`src/rtl/alu.sv`:
```
`default_nettype none
// ============================================================================
// Module      : alu
// Description : Single-cycle registered ALU with carry/borrow and zero flags.
// Revision    : 1.0 - initial release
// ============================================================================
module alu #(
    parameter int NB_DATA = 8,
    parameter int NB_OP   = 6
) (
    input  logic               i_clk,
    input  logic               i_rst_n,
    input  logic [NB_DATA-1:0] i_A,
    input  logic [NB_DATA-1:0] i_B,
    input  logic [NB_OP-1:0]   i_OP,
    output logic [NB_DATA-1:0] o_led,
    output logic               o_carry,
    output logic               o_zero
);

    localparam logic [NB_OP-1:0] OP_ADD = NB_OP'(6'b100000);
    localparam logic [NB_OP-1:0] OP_SUB = NB_OP'(6'b100010);
    localparam logic [NB_OP-1:0] OP_AND = NB_OP'(6'b100100);
    localparam logic [NB_OP-1:0] OP_OR  = NB_OP'(6'b100101);
    localparam logic [NB_OP-1:0] OP_XOR = NB_OP'(6'b100110);
    localparam logic [NB_OP-1:0] OP_NOR = NB_OP'(6'b100111);
    localparam logic [NB_OP-1:0] OP_SRA = NB_OP'(6'b000011);
    localparam logic [NB_OP-1:0] OP_SRL = NB_OP'(6'b000010);

    localparam logic [NB_DATA:0] C_WIDTH = (NB_DATA+1)'(NB_DATA);

    logic [NB_DATA:0]   w_sum;
    logic [NB_DATA:0]   w_diff;
    logic               w_shift_sat;
    logic [NB_DATA-1:0] w_srl;
    logic [NB_DATA-1:0] w_sra;

    logic [NB_DATA-1:0] result_d, result_q;
    logic               carry_d,  carry_q;
    logic               zero_d,   zero_q;

    // The extra top bit carries the add carry-out / subtract borrow.
    assign w_sum  = {1'b0, i_A} + {1'b0, i_B};
    assign w_diff = {1'b0, i_A} - {1'b0, i_B};

    assign w_shift_sat = ({1'b0, i_B} >= C_WIDTH);
    assign w_srl = w_shift_sat ? '0 : (i_A >> i_B);
    assign w_sra = w_shift_sat ? {NB_DATA{i_A[NB_DATA-1]}}
                               : NB_DATA'($signed(i_A) >>> i_B);

    always_comb begin
        result_d = '0;
        carry_d  = 1'b0;
        case (i_OP)
            OP_ADD: begin
                result_d = w_sum[NB_DATA-1:0];
                carry_d  = w_sum[NB_DATA];
            end
            OP_SUB: begin
                result_d = w_diff[NB_DATA-1:0];
                carry_d  = w_diff[NB_DATA];
            end
            OP_AND:  result_d = i_A & i_B;
            OP_OR:   result_d = i_A | i_B;
            OP_XOR:  result_d = i_A ^ i_B;
            OP_NOR:  result_d = ~(i_A | i_B);
            OP_SRA:  result_d = w_sra;
            OP_SRL:  result_d = w_srl;
            default: begin
                result_d = '0;
                carry_d  = 1'b0;
            end
        endcase
        zero_d = (result_d == '0);
    end

    always_ff @(posedge i_clk or negedge i_rst_n) begin
        if (!i_rst_n) begin
            result_q <= '0;
            carry_q  <= 1'b0;
            zero_q   <= 1'b0;
        end else begin
            result_q <= result_d;
            carry_q  <= carry_d;
            zero_q   <= zero_d;
        end
    end

    assign o_led   = result_q;
    assign o_carry = carry_q;
    assign o_zero  = zero_q;

endmodule
`default_nettype wire

```
`config.mk`:
```
export PLATFORM = asap7
export DESIGN_NAME = alu
export DESIGN_NICKNAME = d
export VERILOG_FILES = /design/src/rtl/alu.sv
export SDC_FILE = /design/constraint.sdc
export NUM_CORES = 1
export LEC_CHECK = 0
export BUFFER_PORTS_ARGS = -buffer_cell BUFx4_ASAP7_75t_R
export CELL_PAD_IN_SITES_DETAIL_PLACEMENT = 1
export CELL_PAD_IN_SITES_GLOBAL_PLACEMENT = 2
export CORE_ASPECT_RATIO = 1.5
export CORE_UTILIZATION = 34
export CORNER = TC
export CTS_BUF_LIST = BUFx2_ASAP7_75t_R
export CTS_CLUSTER_SIZE = 14
export DETAILED_ROUTE_END_ITERATION = 8
export GPL_ROUTABILITY_DRIVEN = 1
export PLACE_DENSITY = 0.89
export SLEW_MARGIN = 25
export SYNTH_ARGS = -nofsm -noshare
export SYNTH_HDL_FRONTEND = slang
export SYNTH_SLANG_ARGS = --single-unit
```
`constraint.sdc`:
```
# times in ps, capacitances in fF
create_clock -name i_clk -period 513 [get_ports i_clk]
set_clock_uncertainty 5 [all_clocks]
set_input_delay 102.6 -clock i_clk [delete_from_list [all_inputs] [get_ports i_clk]]
set_output_delay 102.6 -clock i_clk [all_outputs]
set_load 0.5 [all_outputs]
```
`asap7_excerpts/config.mk`:
```
# Excerpt of asap7/config.mk
# The design's config.mk overrides what is set with ?=.
export DONT_USE_CELLS          = *x1p*_ASAP7* *xp*_ASAP7*
export DONT_USE_CELLS          += SDF* ICG*
export PLACE_DENSITY ?= 0.60
export MIN_ROUTING_LAYER       ?= M2
export MIN_CLK_ROUTING_LAYER   ?= M4
export MAX_ROUTING_LAYER       ?= M7
```
`asap7_excerpts/tech.lef`:
```
# Excerpt of asap7/lef/asap7_tech_1x_201209.lef
LAYER M2
  TYPE ROUTING ;
  DIRECTION HORIZONTAL ;
  WIDTH 0.018 ;
  PITCH 0.045 0.036 ;
END M2
LAYER M3
  TYPE ROUTING ;
  DIRECTION VERTICAL ;
  PITCH 0.036 ;
  WIDTH 0.018 ;
END M3
LAYER M4
  TYPE ROUTING ;
  DIRECTION HORIZONTAL ;
  PITCH 0.048 ;
  WIDTH 0.024 ;
END M4
LAYER M5
  TYPE ROUTING ;
  DIRECTION VERTICAL ;
  PITCH 0.048 ;
  WIDTH 0.024 ;
END M5
LAYER M6
  TYPE ROUTING ;
  DIRECTION HORIZONTAL ;
  PITCH 0.064 ;
  WIDTH 0.032 ;
END M6
LAYER M7
  TYPE ROUTING ;
  DIRECTION VERTICAL ;
  PITCH 0.064 ;
  WIDTH 0.032 ;
  TYPE ROUTING ;
  DIRECTION VERTICAL ;
END M7
# Excerpt of asap7/lef/asap7sc7p5t_28_R_1x_220121a.lef
SITE asap7sc7p5t
  CLASS CORE ;
  SIZE 0.054 BY 0.270 ;
END asap7sc7p5t
```
`asap7_excerpts/setRC.tcl`:
```
# Excerpt of asap7/setRC.tcl
# Resistance in kohm and capacitance in fF, per um of wire. Final timing uses extracted values instead.
set_layer_rc -layer M2 -resistance 4.62311E-02 -capacitance 1.84542E-01
set_layer_rc -layer M3 -resistance 3.63251E-02 -capacitance 1.53955E-01
set_layer_rc -layer M4 -resistance 2.03083E-02 -capacitance 1.89434E-01
set_layer_rc -layer M5 -resistance 1.93005E-02 -capacitance 1.71593E-01
set_layer_rc -layer M6 -resistance 1.18619E-02 -capacitance 1.76146E-01
set_layer_rc -layer M7 -resistance 1.25311E-02 -capacitance 1.47030E-01
set_wire_rc -signal -resistance 3.23151E-02 -capacitance 1.73323E-01
set_wire_rc -clock -resistance 5.13971E-02 -capacitance 1.44549E-01
```
`asap7_excerpts/cells.lib`:
```
/* An excerpt, not the whole library; the values are those that the flow read. Cells: for some kinds
   of gate, the type with the most instances after synthesis (run 1). Some cells of the worst setup
   path after synthesis (run 1) are included. Some of that path's arcs have their delay table, with
   only the index points near the path's slews and loads. Of an arc's conditions, only those that
   set its delay on the path are kept. Units and nominal conditions, the same in each file, are
   given once. Everything else is left out. */
/* asap7/lib/NLDM/asap7sc7p5t_AO_RVT_TT_nldm_211120.lib.gz */
library (asap7sc7p5t_AO_RVT_TT_nldm_211120) {
  delay_model : table_lookup;
  capacitive_load_unit (1,ff);
  leakage_power_unit : "1pW";
  time_unit : "1ps";
  voltage_unit : "1V";
  input_threshold_pct_fall : 50;
  input_threshold_pct_rise : 50;
  nom_temperature : 25;
  nom_voltage : 0.7;
  output_threshold_pct_fall : 50;
  output_threshold_pct_rise : 50;
  slew_lower_threshold_pct_fall : 10;
  slew_lower_threshold_pct_rise : 10;
  slew_upper_threshold_pct_fall : 90;
  slew_upper_threshold_pct_rise : 90;
  operating_conditions (PVT_0P7V_25C) {
    process : 1;
    temperature : 25;
    voltage : 0.7;
  }
  lu_table_template (delay_template_7x7_x1) {
    variable_1 : input_net_transition;
    variable_2 : total_output_net_capacitance;
  }
  cell (AOI221x1_ASAP7_75t_R) {
    area : 0.20412;
    pin (Y) {
      direction : output;
      function : "(!A1 * !B1 * !C) + (!A1 * !B2 * !C) + (!A2 * !B1 * !C) + (!A2 * !B2 * !C)";
      max_capacitance : 46.08;
      timing () {
        related_pin : "C";
        timing_sense : negative_unate;
        timing_type : combinational;
        when : "(A1 * !A2 * B1 * !B2)";
        cell_rise (delay_template_7x7_x1) {
          index_1 ("5, 10, 20");
          index_2 ("0.72, 1.44, 2.88");
          values ( \
            "12.5464, 16.8114, 25.219", \
            "13.8615, 18.1556, 26.5795", \
            "16.8698, 21.1048, 29.4143" \
          );
        }
      }
    }
    pin (A1) {
      direction : input;
      capacitance : 0.882277;
      rise_capacitance : 0.86557;
      fall_capacitance : 0.882277;
    }
    pin (A2) {
      direction : input;
      capacitance : 0.835462;
      rise_capacitance : 0.826787;
      fall_capacitance : 0.835462;
    }
    pin (B1) {
      direction : input;
      capacitance : 0.88196;
      rise_capacitance : 0.869518;
      fall_capacitance : 0.88196;
    }
    pin (B2) {
      direction : input;
      capacitance : 0.841105;
      rise_capacitance : 0.8349;
      fall_capacitance : 0.841105;
    }
    pin (C) {
      direction : input;
      capacitance : 0.869254;
      rise_capacitance : 0.869254;
      fall_capacitance : 0.868518;
    }
  }
}
/* asap7/lib/NLDM/asap7sc7p5t_INVBUF_RVT_TT_nldm_220122.lib.gz */
library (asap7sc7p5t_INVBUF_RVT_TT_nldm_211120) {
  lu_table_template (delay_template_7x7_x1) {
    variable_1 : input_net_transition;
    variable_2 : total_output_net_capacitance;
  }
  cell (BUFx2_ASAP7_75t_R) {
    area : 0.0729;
    pin (Y) {
      direction : output;
      function : "A";
      max_capacitance : 92.16;
      timing () {
        related_pin : "A";
        timing_sense : positive_unate;
        timing_type : combinational;
        cell_rise (delay_template_7x7_x1) {
          index_1 ("5, 10, 20, 40");
          index_2 ("2.88, 5.76, 11.52");
          values ( \
            "20.4947, 26.5415, 38.1179", \
            "22.2233, 28.3809, 39.8884", \
            "25.515, 31.5351, 43.0399", \
            "31.04, 37.1229, 48.6769" \
          );
        }
      }
    }
    pin (A) {
      direction : input;
      capacitance : 0.534279;
      rise_capacitance : 0.534279;
      fall_capacitance : 0.53423;
    }
  }
  cell (INVx1_ASAP7_75t_R) {
    area : 0.04374;
    leakage_power () {
      value : 51.1588;
    }
    pin (Y) {
      direction : output;
      function : "!A";
      max_capacitance : 46.08;
      timing () {
        related_pin : "A";
        timing_sense : negative_unate;
        timing_type : combinational;
        cell_fall (delay_template_7x7_x1) {
          index_1 ("10, 20");
          index_2 ("1.44, 2.88");
          values ( \
            "10.1596, 14.8368", \
            "13.3743, 18.4017" \
          );
        }
      }
    }
    pin (A) {
      direction : input;
      capacitance : 0.619928;
      rise_capacitance : 0.619928;
      fall_capacitance : 0.619647;
    }
  }
}
/* asap7/lib/NLDM/asap7sc7p5t_SIMPLE_RVT_TT_nldm_211120.lib.gz */
library (asap7sc7p5t_SIMPLE_RVT_TT_nldm_211120) {
  lu_table_template (delay_template_7x7_x1) {
    variable_1 : input_net_transition;
    variable_2 : total_output_net_capacitance;
  }
  cell (AND2x2_ASAP7_75t_R) {
    area : 0.08748;
    leakage_power () {
      value : 149.786;
    }
    pin (Y) {
      direction : output;
      function : "(A * B)";
      max_capacitance : 92.16;
    }
    pin (A) {
      direction : input;
      capacitance : 0.483326;
      rise_capacitance : 0.483326;
      fall_capacitance : 0.470103;
    }
    pin (B) {
      direction : input;
      capacitance : 0.526322;
      rise_capacitance : 0.526025;
      fall_capacitance : 0.526322;
    }
  }
  cell (FAx1_ASAP7_75t_R) {
    area : 0.20412;
    pin (CON) {
      direction : output;
      function : "(!A * !B) + (!A * !CI) + (!B * !CI)";
      max_capacitance : 46.08;
      timing () {
        related_pin : "CI";
        timing_sense : negative_unate;
        timing_type : combinational;
        when : "(!A * B)";
        cell_rise (delay_template_7x7_x1) {
          index_1 ("10, 20");
          index_2 ("0.72, 1.44");
          values ( \
            "20.0723, 25.8776", \
            "23.0903, 28.9828" \
          );
        }
      }
    }
    pin (SN) {
      direction : output;
      function : "(A * B * !CI) + (A * !B * CI) + (!A * B * CI) + (!A * !B * !CI)";
      max_capacitance : 46.08;
    }
    pin (A) {
      direction : input;
      capacitance : 1.82696;
      rise_capacitance : 1.82329;
      fall_capacitance : 1.82696;
    }
    pin (B) {
      direction : input;
      capacitance : 1.99671;
      rise_capacitance : 1.99586;
      fall_capacitance : 1.99671;
    }
    pin (CI) {
      direction : input;
      capacitance : 1.49446;
      rise_capacitance : 1.4923;
      fall_capacitance : 1.49446;
    }
  }
  cell (NAND2x1_ASAP7_75t_R) {
    area : 0.08748;
    leakage_power () {
      value : 91.2355;
    }
    pin (Y) {
      direction : output;
      function : "(!A) + (!B)";
      max_capacitance : 46.08;
    }
    pin (A) {
      direction : input;
      capacitance : 0.990183;
      rise_capacitance : 0.990183;
      fall_capacitance : 0.953971;
    }
    pin (B) {
      direction : input;
      capacitance : 0.990331;
      rise_capacitance : 0.988843;
      fall_capacitance : 0.990331;
    }
  }
  cell (XNOR2x2_ASAP7_75t_R) {
    area : 0.16038;
    pin (Y) {
      direction : output;
      function : "(A * B) + (!A * !B)";
      max_capacitance : 92.16;
      timing () {
        related_pin : "A";
        timing_sense : negative_unate;
        timing_type : combinational;
        when : "!B";
        cell_fall (delay_template_7x7_x1) {
          index_1 ("20, 40");
          index_2 ("1.44, 2.88");
          values ( \
            "38.5392, 42.1549", \
            "43.2003, 46.8208" \
          );
        }
      }
    }
    pin (A) {
      direction : input;
      capacitance : 0.972655;
      rise_capacitance : 0.968393;
      fall_capacitance : 0.972655;
    }
    pin (B) {
      direction : input;
      capacitance : 0.940348;
      rise_capacitance : 0.940348;
      fall_capacitance : 0.83577;
    }
  }
}
```
### Cells and area after synthesis (run 1), for the excerpt's cell types

Cells by type:

| cell | number | total area (µm²) |
|---|---|---|
| INVx1 | 44 | 1.925 |
| AND2x2 | 16 | 1.400 |
| NAND2x1 | 16 | 1.400 |
| XNOR2x2 | 10 | 1.604 |
| BUFx2 | 8 | 0.583 |
| FAx1 | 4 | 0.816 |
| AOI221x1 | 1 | 0.204 |
| types not in the excerpt (42) | 183 | 24.494 |
| total | 282 | 32.426 |

### Cell delays on the worst setup path before layout (run 1)

OpenSTA, ideal clock, no wires.

| start of the path | value |
|---|---|
| path type | in2reg |
| arrival at the input port | 102.6 ps |

Arc by arc:

| cell | timing arc | edges | slew at the input (ps) | fanout | output load (fF) | cell delay (ps) | output arrival (ps) |
|---|---|---|---|---|---|---|---|
| BUFx2 | A to Y | rise to rise | 0.0 | 10 | 7.22 | 27.6 | 130.2 |
| BUFx2 | A to Y | rise to rise | 35.2 | 10 | 5.72 | 35.7 | 165.9 |
| AND2x2 | B to Y | rise to rise | 29.1 | 1 | 1.49 | 26.5 | 192.5 |
| FAx1 | CI to CON | rise to fall | 12.5 | 1 | 0.62 | 16.0 | 208.5 |
| INVx1 | A to Y | fall to rise | 21.7 | 2 | 2.45 | 20.0 | 228.4 |
| MAJx2 | C to Y | rise to rise | 26.1 | 1 | 0.96 | 27.0 | 255.4 |
| MAJx2 | C to Y | rise to rise | 11.0 | 2 | 1.58 | 25.0 | 280.4 |
| INVx1 | A to Y | rise to fall | 13.7 | 1 | 1.49 | 11.5 | 291.9 |
| FAx1 | CI to CON | fall to rise | 13.4 | 1 | 0.97 | 23.1 | 315.0 |
| XNOR2x2 | A to Y | rise to fall | 39.3 | 1 | 0.40 | 40.4 | 355.4 |
| AO32x1 | B2 to Y | fall to fall | 8.6 | 1 | 0.57 | 29.0 | 384.4 |
| OR4x2 | D to Y | fall to fall | 10.9 | 1 | 0.87 | 44.8 | 429.2 |
| AOI221x1 | C to Y | fall to rise | 15.0 | 2 | 1.21 | 18.3 | 447.4 |
| AND4x1 | A to Y | rise to rise | 29.9 | 1 | 0.39 | 30.8 | 478.3 |
| OA211x2 | B to Y | rise to rise | 12.1 | 1 | 0.56 | 26.1 | 504.4 |

| at the end point | value |
|---|---|
| data arrival time | 504.4 ps |
| required time | 488.4 ps |
| path slack | -16.0 ps |

==> out/summary.json, run 1 <==
{
  "status": "finished, final reports clean",
  "max_cap_violations": 0,
  "synth_compound_gate_area_share_pct": 30.0,
  "m4WireLength_um": 58,
  "root_buffer_cell": "BUFx2",
  "detailedRoute.firstIterationViolations": 58,
  "portBuffers": 33,
  "synth-seq-cells": 10,
  "slew-limit-headroom_pct": 75.4,
  "drv_slew": 0,
  "worstSetupEndpointType": "flip-flop",
  "yosys.area_share.adder_pct": 6.65,
  "required_ps": 528,
  "vias": 2752,
  "pin_count_of_the_biggest_net_entering_global_routing": 22,
  "total_switching_power_w": 0.0000368,
  "synth.avg_cell_area_um2": 0.115,
  "chipHeight_um": 14.0,
  "yosys.area.top_type": "DFFASRHQNx1",
  "peak_supply_drop_mv": 0.365,
  "number_of_global_route_vias_before_repair": 2789,
  "avgViaCountPerCell": 6.90,
  "crit_slowest_cell": "OR4x2",
  "clk_pin_slew_worst_paths_ps": 17,
  "power.density_nw_per_um2": 2400,
  "synth.yosys.seq_area_share_pct": 11.7,
  "tritoncts_num_sinks": 10,
  "cts_tree": "done",
  "finish.net_count": 341,
  "drt-m2-wl_um": 265,
  "timing.final.setup_violations": 0,
  "synth_simple_gate_area_share_pct": 31.5,
  "grt_remaining_overflow": 0,
  "worstSetupPathType": "in2reg",
  "holdBufCountCts": 0,
  "die-area_um2": 139,
  "first_pass_iters": 4,
  "timing.critical_path.cells": "BUFx4 -> AND2x2 -> FAx1 -> INVx1 -> MAJx2 -> MAJx2 -> INVx1 -> FAx1 -> XNOR2x2 -> AO32x1 -> OR4x2 -> AOI221x1 -> AND4x1 -> OA211x2",
  "arrival_ps": 474,
  "post-cts-setup-buffers": 0,
  "synth_flop_cell": "DFFASRHQNx1",
  "post_cts_resized": 0,
  "power_switching_share_pct": 41.6,
  "setup_repair_after_global_routing_missed_its_margin": "false",
  "worst-slew-pin-transition_ps": 78.8,
  "power_w": 0.0000884,
  "floorplan.rows": 44,
  "layout-area-overhead-vs-synth_pct": 13.8,
  "antenna-diode-count": 0,
  "htree_levels": 1,
  "synth_async_sr_flop_share_pct": 100,
  "max_clock_freq_mhz": 2180,
  "grt_first_pass_wirelength_mm": 1.36,
  "multi_input_area_um2": 24.2,
  "ant_nets": 0,
  "relative_contribution_of_combinational_cells_to_total_power_pct": 65.8,
  "io-pin-count": 34,
  "cp_max_fo": 4,
  "wl_m3_um": 523,
  "synth-xor-area-share_pct": 6.43,
  "fin_crit_ps": 459,
  "initial_core_util_pct": 34.4,
  "largest_family_of_logic_cells_by_synthesized_area": "simple AND/OR/NAND/NOR gates",
  "power_frac_clock_pct": 14.3,
  "timing.hold.worst.class": "in2async",
  "routed_wirelength_um": 872,
  "num-fill-cells": 648,
  "min_period_over_period_pct": 89.4,
  "grt_util_all_layers_pct": 7.69,
  "gp_congestion": 0.570,
  "worst_case_clock_buffer_depth": 2,
  "timing.critical_path.slowest_cell_delay_ps": 45,
  "wl_per_cell_um": 2.19,
  "startpoint_type": "input port",
  "core_area_um2": 94.3,
  "area.sequential_um2": 3.79,
  "synthCells": 282,
  "cts_inserted_buffers": 3,
  "netlist-cell-type-count": 49,
  "place_hpwl_um": 731,
  "finalHoldViolations": 0,
  "drc_errors": 0,
  "totalNegativeSetupSlack_ps": 0,
  "synth_area_um2": 32.4,
  "yosys.cell_count.top_type": "INVx1",
  "synth_top_area_share_pct": 11.7,
  "cellLeakagePower_nw": 29.2,
  "die_w_um": 9.97,
  "netlist_top_cells_count": "INVx1, AND2x2, NAND2x1",
  "layout-drive-gt1-share_pct": 44.4,
  "cell_internal_pwr_w": 0.0000516,
  "seq_power_share_pct": 19.9,
  "yosys_warnings": 1,
  "post_synth_main_area_contributors": "DFFASRHQNx1, INVx1, OA211x2, XNOR2x2, AND2x2"
}
## critical path: cells and delay by family
kind / cells / cell delay (ps)
AO/OA/AOI/OAI: 3 / 76
adder cells (fa/ha/maj): 4 / 103
buffers and inverters: 3 / 61
XOR/XNOR: 1 / 31
AND/OR/NAND/NOR: 3 / 99
## metrics by stage
| stage | setup WS (ps) | cells | hold slack (ps) | util (%) | area, µm² |
|---|---|---|---|---|---|
| after floorplan | 4.91 | 291 | 76.4 | - | 32.9 |
| after global placement | 19.3 | 396 | 100 | 38.9 | 36.7 |
| after detailed placement | 15.8 | 396 | 100 | 38.9 | 36.7 |
| after CTS | 55.4 | 399 | 56.8 | 39.1 | 36.9 |
| after global routing | 45.1 | 399 | 55.4 | 39.1 | 36.9 |
| final | 54.2 | 399 | 56.9 | 39.1 | 36.9 |
## state kept, by name, summed over array words and instances, names as in the netlist
name and flops:
o_zero 1, o_led 8, o_carry 1
## cells in the final DEF (no fill, tap or decap), drive strengths merged
cell type,instances
AND4,7
MAJ,10
OAI22,2
NAND2,16
AND2,16
XOR2,3
AOI211,4
AO22,3
OR4,6
DFFASRHQN,10
OA211,14
OA21,11
NAND3,3
OA33,2
NOR2,12
OR3,5
TIEHI,10
AOI22,1
AND3,11
AO221,5
OR5,9
AO21,13
AOI221,1
NOR3,1
INV,45
XNOR2,10
FA,4
OAI21,8
AO32,4
AND5,5
BUF,40
AO31,1
AOI21,6
OA221,1
OR2,10
AO211,2
## path summary, 6_finish.rpt
kind	startpoint	end	slack, ps
max	i_B[0]	o_zero$_DFF_PN0_	54
min	i_rst_n	o_led[5]$_DFF_PN0_	57
max in group asynchronous	i_rst_n	o_led[4]$_DFF_PN0_	432
min in group i_clk	i_OP[4]	o_led[7]$_DFF_PN0_	101
## cell families after synthesis
group                    after synthesis
adder cells (fa/ha/maj)               14
AND/OR/NAND/NOR                      101
flip-flops                            10
AO/OA/AOI/OAI                         78
XOR/XNOR                              13
buffers and inverters                 65
other                                  1
## layer usage
layer	GRT usage [%]	vias up	share of wire (%)
M7	0	-	0
M6	0	0	0
M5	1.64	0	2.9
M4	1.06	28	6.7
M3	20.2	129	60
M2	13.2	1544	30
M1	-	1051	-
## layout make-up
type                            count  area share, %
Clock buffer                        3          0.593
Inverter                           45           5.37
Multi-Input combinational cell    206           65.5
Sequential cell                    10           10.3
Tap cell                           88           6.95
Tie cell                           10           1.19
Timing Repair Buffer               37           10.1
## power by group through the flow
stage	Clock (W)	Sequential (W)	Combinational (W)
floorplan	0	0.0000180	0.0000473
global placement	0	0.0000180	0.0000576
detailed placement	0	0.0000180	0.0000581
CTS	0.0000127	0.0000176	0.0000583
global route	0.0000135	0.0000177	0.0000607
finish	0.0000126	0.0000176	0.0000582
Note: power is estimated with default switching activity, not from simulation.
==> inputs of run 2 (changes only) <==
--- a/config.mk
+++ b/config.mk
@@ -9,13 +9,14 @@
 export CELL_PAD_IN_SITES_DETAIL_PLACEMENT = 1
 export CELL_PAD_IN_SITES_GLOBAL_PLACEMENT = 2
 export CORE_ASPECT_RATIO = 1.5
-export CORE_UTILIZATION = 34
+export CORE_UTILIZATION = 30
 export CORNER = TC
 export CTS_BUF_LIST = BUFx2_ASAP7_75t_R
 export CTS_CLUSTER_SIZE = 14
 export DETAILED_ROUTE_END_ITERATION = 8
 export GPL_ROUTABILITY_DRIVEN = 1
-export PLACE_DENSITY = 0.89
+export HOLD_SLACK_MARGIN = 5.0
+export PLACE_DENSITY = 0.81
 export SLEW_MARGIN = 25
 export SYNTH_ARGS = -nofsm -noshare
 export SYNTH_HDL_FRONTEND = slang
==> run 2 against run 1 <==
Largest power group unchanged. Fmax increased by 0.36%. Flip-flop and latch count unchanged. Via count increased by 0.25%. Non-clock buffer count unchanged. Combinational power about the same. Worst setup slack improved by 1.6 ps.
==> out/summary.json, run 2 (synthesis results as in run 1) <==
{
  "max_clock_freq_mhz": 2190,
  "first_pass_iters": 3,
  "slew-limit-headroom_pct": 73.3,
  "max_cap_violations": 0,
  "layout-drive-gt1-share_pct": 44.6,
  "min_period_over_period_pct": 89.1,
  "initial_core_util_pct": 31.0,
  "layout_setup_ws_ps": 55.8,
  "critical-path-top-delay-family": "adder cells",
  "required_ps": 528,
  "timing.critical_path.slowest_cell_delay_ps": 46,
  "largest_register_ffs": 8,
  "grt_remaining_overflow": 0,
  "core_area_um2": 105,
  "io-pin-count": 34,
  "timing.critical_path.cells": "BUFx4 -> AND2x2 -> FAx1 -> INVx1 -> MAJx2 -> MAJx2 -> INVx1 -> FAx1 -> XNOR2x2 -> AO32x1 -> OR4x2 -> AOI221x1 -> AND4x1 -> OA211x2",
  "finish.net_count": 341,
  "number_of_global_route_vias_before_repair": 2692,
  "timing.hold.worst.class": "in2async",
  "layout-area-overhead-vs-synth_pct": 14.3,
  "placedInstanceArea_um2": 36.8,
  "critPathBufInv": 3,
  "place_hpwl_um": 733,
  "cp_max_fo": 4,
  "power_w": 0.0000896,
  "power.density_nw_per_um2": 2420,
  "root_buffer_cell": "BUFx2",
  "portBuffers": 33,
  "final_core_utilization_pct": 35.4,
  "worstSetupPathType": "in2reg",
  "postLayoutCellArea_um2": 37.1,
  "detailedPlace.worstSlack_ps": 17.1,
  "htree_levels": 1,
  "grt_util_all_layers_pct": 7.12,
  "totalNegativeSetupSlack_ps": 0,
  "fin_crit_ps": 457,
  "routed_wirelength_um": 882,
  "post_cts_resized": 0,
  "die_w_um": 10.5,
  "drv_slew": 0,
  "post-cts-setup-buffers": 0,
  "floorplan.rows": 46,
  "wl_per_cell_um": 2.18,
  "antenna-diode-count": 0,
  "timing.final.setup_violations": 0,
  "drc_errors": 0,
  "chipHeight_um": 14.7,
  "startpoint_type": "input port",
  "ant_nets": 0,
  "layout.cells.most_common": "INVx1",
  "cts_tree": "done",
  "worstSetupEndpointType": "flip-flop",
  "die-area_um2": 155,
  "clk_pin_slew_worst_paths_ps": 19,
  "cts_inserted_buffers": 3,
  "setup_repair_after_global_routing_missed_its_margin": "false",
  "peak_supply_drop_mv": 0.501,
  "cellLeakagePower_nw": 29.2,
  "vias": 2759,
  "avgViaCountPerCell": 6.83,
  "pin_count_of_the_biggest_net_entering_global_routing": 22,
  "tritoncts_num_sinks": 10,
  "detailedRoute.firstIterationViolations": 95,
  "holdBufCountCts": 0,
  "finalHoldViolations": 0,
  "mostFrequentLayoutCells": "INVx1, BUFx4, AND2x2, NAND2x1, OA211x2",
  "gp_congestion": 0.570,
  "worst-slew-pin-transition_ps": 85.6,
  "grt_first_pass_wirelength_mm": 1.38,
  "crit_slowest_cell": "OR4x2",
  "worst_case_clock_buffer_depth": 2,
  "status": "finished, final reports clean",
  "arrival_ps": 472
}
run 2: layout make-up:
| cell class | count | area, µm² |
|---|---|---|
| fill | 669 | 67.5 |
| multi-input combinational | 206 | 24.2 |
| sequential | 10 | 3.79 |
| timing repair buffer | 37 | 3.72 |
| tap | 92 | 2.68 |
| inverter | 45 | 1.98 |
| tie | 10 | 0.437 |
| clock buffer | 3 | 0.219 |
| clock inverter | 1 | 0.0583 |
run 2: how the worst max path moves through the flow:
| stage | slack (ps) | endpoint | startpoint | depth (start not counted) |
|---|---|---|---|---|
| after floorplan | 5 | o_zero$_DFF_PN0_ | i_B[0] | 15 |
| after global placement | 22 | o_zero$_DFF_PN0_ | i_B[0] | 14 |
| after detailed placement | 17 | o_zero$_DFF_PN0_ | i_B[0] | 14 |
| after CTS | 58 | o_zero$_DFF_PN0_ | i_B[0] | 14 |
| after global routing | 47 | o_zero$_DFF_PN0_ | i_B[0] | 14 |
| final | 56 | o_zero$_DFF_PN0_ | i_B[0] | 14 |
run 2: per-stage QoR:
step,std cells,hold WS (ps)
after floorplan,291,76.4
after global placement,400,100
after detailed placement,400,100
after CTS,404,54.4
after global routing,404,52.0
final,404,55.1
run 2: routing by layer:
metal | wire [µm] | track usage, %
M2 | 287 | 13.0
M3 | 509 | 18.0
M4 | 50 | 0.864
M5 | 35 | 1.93
M6 | 0 | 0
M7 | 0 | 0
run 2: report_power, final:
part | switching, W | internal [W]
clock | 0.00000744 | 0.00000646
combinational | 0.0000295 | 0.0000286
sequential | 0.000000432 | 0.0000171
==> inputs of run 3 (changes only) <==
--- a/config.mk
+++ b/config.mk
@@ -7,8 +7,9 @@
 export LEC_CHECK = 0
 export BUFFER_PORTS_ARGS = -buffer_cell BUFx4_ASAP7_75t_R
 export CELL_PAD_IN_SITES_DETAIL_PLACEMENT = 1
-export CELL_PAD_IN_SITES_GLOBAL_PLACEMENT = 2
+export CELL_PAD_IN_SITES_GLOBAL_PLACEMENT = 1
 export CORE_ASPECT_RATIO = 1.5
+export CORE_MARGIN = 2.5
 export CORE_UTILIZATION = 30
 export CORNER = TC
 export CTS_BUF_LIST = BUFx2_ASAP7_75t_R
@@ -16,7 +17,7 @@
 export DETAILED_ROUTE_END_ITERATION = 8
 export GPL_ROUTABILITY_DRIVEN = 1
 export HOLD_SLACK_MARGIN = 5.0
-export PLACE_DENSITY = 0.81
+export PLACE_DENSITY = 0.7
 export SLEW_MARGIN = 25
 export SYNTH_ARGS = -nofsm -noshare
 export SYNTH_HDL_FRONTEND = slang
==> run 3 against run 2 <==
Combinational power hardly changed. Fmax is 0.64% higher. Clock power hardly changed. First-iteration DRC count is 19% lower. Critical path type unchanged. Sequential power hardly changed. Global-route usage is 2.5 points lower. Critical path depth stayed put. Flip-flop and latch count stayed put. Final area is 0.24% higher. Largest cell class unchanged. Hold slack worse by 0.38 ps.
==> out/summary.json, run 3 (synthesis results as in run 1) <==
{
  "timing.critical_path.cells": "BUFx4 -> AND2x2 -> FAx1 -> INVx1 -> MAJx2 -> MAJx2 -> INVx1 -> FAx1 -> XNOR2x2 -> AO32x1 -> OR4x2 -> AOI221x1 -> AND4x1 -> OA211x2",
  "required_ps": 529,
  "vias": 2750,
  "total_switching_power_w": 0.0000376,
  "seq_power_share_pct": 19.5,
  "cp_max_fo": 4,
  "min_period_over_period_pct": 88.6,
  "mostFrequentLayoutCells": "INVx1, BUFx4, AND2x2, NAND2x1, OA211x2",
  "wl_per_cell_um": 2.31,
  "num-fill-cells": 672,
  "final_core_utilization_pct": 35.5,
  "arrival_ps": 470,
  "power.density_nw_per_um2": 2420,
  "drv_slew": 0,
  "worstSetupPathType": "in2reg",
  "power_frac_clock_pct": 15.5,
  "largest_register_ffs": 8,
  "critical-path-top-delay-family": "simple AND/OR/NAND/NOR gates",
  "worst-slew-pin-transition_ps": 89.3,
  "worstSetupEndpointType": "flip-flop",
  "fin_crit_ps": 454,
  "detailedRoute.firstIterationViolations": 77,
  "avgViaCountPerCell": 6.79,
  "relative_contribution_of_combinational_cells_to_total_power_pct": 65.0,
  "core_area_um2": 105,
  "portBuffers": 33,
  "chipHeight_um": 17.7,
  "m4WireLength_um": 65,
  "die_w_um": 13.5,
  "number_of_global_route_vias_before_repair": 2730,
  "finish.net_count": 342,
  "grt_remaining_overflow": 0,
  "wl_m3_um": 525,
  "totalNegativeSetupSlack_ps": 0,
  "root_buffer_cell": "BUFx2",
  "ant_nets": 0,
  "status": "finished, final reports clean",
  "io-pin-count": 34,
  "first_pass_iters": 4,
  "setup_repair_after_global_routing_missed_its_margin": "false",
  "gp_congestion": 0.558,
  "worst_case_clock_buffer_depth": 2,
  "grt_util_all_layers_pct": 4.60,
  "layout.cells.most_common": "INVx1",
  "timing.critical_path.slowest_cell_delay_ps": 46,
  "max_clock_freq_mhz": 2200,
  "clk_pin_slew_worst_paths_ps": 19,
  "layout-drive-gt1-share_pct": 44.7,
  "antenna-diode-count": 0,
  "post_cts_resized": 0,
  "post-cts-setup-buffers": 0,
  "cell_internal_pwr_w": 0.0000524,
  "htree_levels": 1,
  "floorplan.rows": 46,
  "pin_count_of_the_biggest_net_entering_global_routing": 15,
  "holdBufCountCts": 0,
  "initial_core_util_pct": 31.0,
  "die-area_um2": 239,
  "critPathBufInv": 3,
  "tritoncts_num_sinks": 10,
  "slew-limit-headroom_pct": 72.1,
  "cts_tree": "done",
  "place_hpwl_um": 795,
  "cts_inserted_buffers": 3,
  "timing.hold.worst.class": "in2async",
  "timing.final.setup_violations": 0,
  "peak_supply_drop_mv": 0.440,
  "startpoint_type": "input port",
  "power_switching_share_pct": 41.8,
  "cellLeakagePower_nw": 29.3,
  "layout-area-overhead-vs-synth_pct": 14.6,
  "drt-m2-wl_um": 288,
  "drc_errors": 0,
  "crit_slowest_cell": "OR4x2",
  "grt_first_pass_wirelength_mm": 1.42,
  "max_cap_violations": 0,
  "finalHoldViolations": 0,
  "routed_wirelength_um": 934
}
==> run 3: changes by cell type in the layout (fill, tap and decap cells not counted) <==
cell	before	now
BUFx3	4	5
==> run 3: worst paths after layout <==
| check | startpoint | end | cells past startpoint | slack (ps) |
|---|---|---|---|---|
| worst max-delay path | i_B[0] | o_zero$_DFF_PN0_ | 14 | 59 |
| worst min-delay path | i_rst_n | o_led[2]$_DFF_PN0_ | 1 | 55 |
| max in group asynchronous | i_rst_n | o_carry$_DFF_PN0_ | 1 | 432 |
| min in group i_clk | i_OP[4] | o_led[7]$_DFF_PN0_ | 3 | 102 |
==> run 3: final cells by class <==
type | instances | area (µm²) | share of cell area, %
multi-input cells | 206 | 24.2 | 65.1
well taps | 92 | 2.68 | 7.22
repair buffers | 38 | 3.81 | 10.2
flip-flops and latches | 10 | 3.79 | 10.2
tie cells | 10 | 0.437 | 1.18
clock buffers | 3 | 0.219 | 0.588
clock inverters | 1 | 0.0583 | 0.157
inverters | 45 | 1.98 | 5.34
==> run 3: power groups by stage <==
stage | logic (W) | clock network [W] | registers [W]
CTS | 0.0000587 | 0.0000142 | 0.0000176
floorplan | 0.0000473 | 0 | 0.0000180
detailed placement | 0.0000586 | 0 | 0.0000180
finish | 0.0000585 | 0.0000139 | 0.0000176
global route | 0.0000611 | 0.0000147 | 0.0000177
global placement | 0.0000582 | 0 | 0.0000180
==> run 3: through the flow <==
step / total power, W / instance area, µm² / hold slack, ps / cells / setup slack [ps]
final: 0.0000900 / 37.2 / 54.8 / 405 / 58.7
after global routing: 0.0000935 / 37.2 / 53.8 / 405 / 49.8
after CTS: 0.0000905 / 37.2 / 54.2 / 405 / 60.8
after detailed placement: 0.0000766 / 36.9 / 100 / 401 / 20.0
after global placement: 0.0000762 / 36.9 / 100 / 401 / 22.3
after floorplan: 0.0000653 / 32.9 / 76.4 / 291 / 4.91
==> run 3: per-layer routing <==
metal	track usage [%]	part of all wire [%]	vias up
M7	0	0	-
M6	0	0	0
M5	1.94	5.9	0
M4	1.34	7.0	38
M3	10.9	56	130
M2	7.80	31	1528
M1	-	-	1054
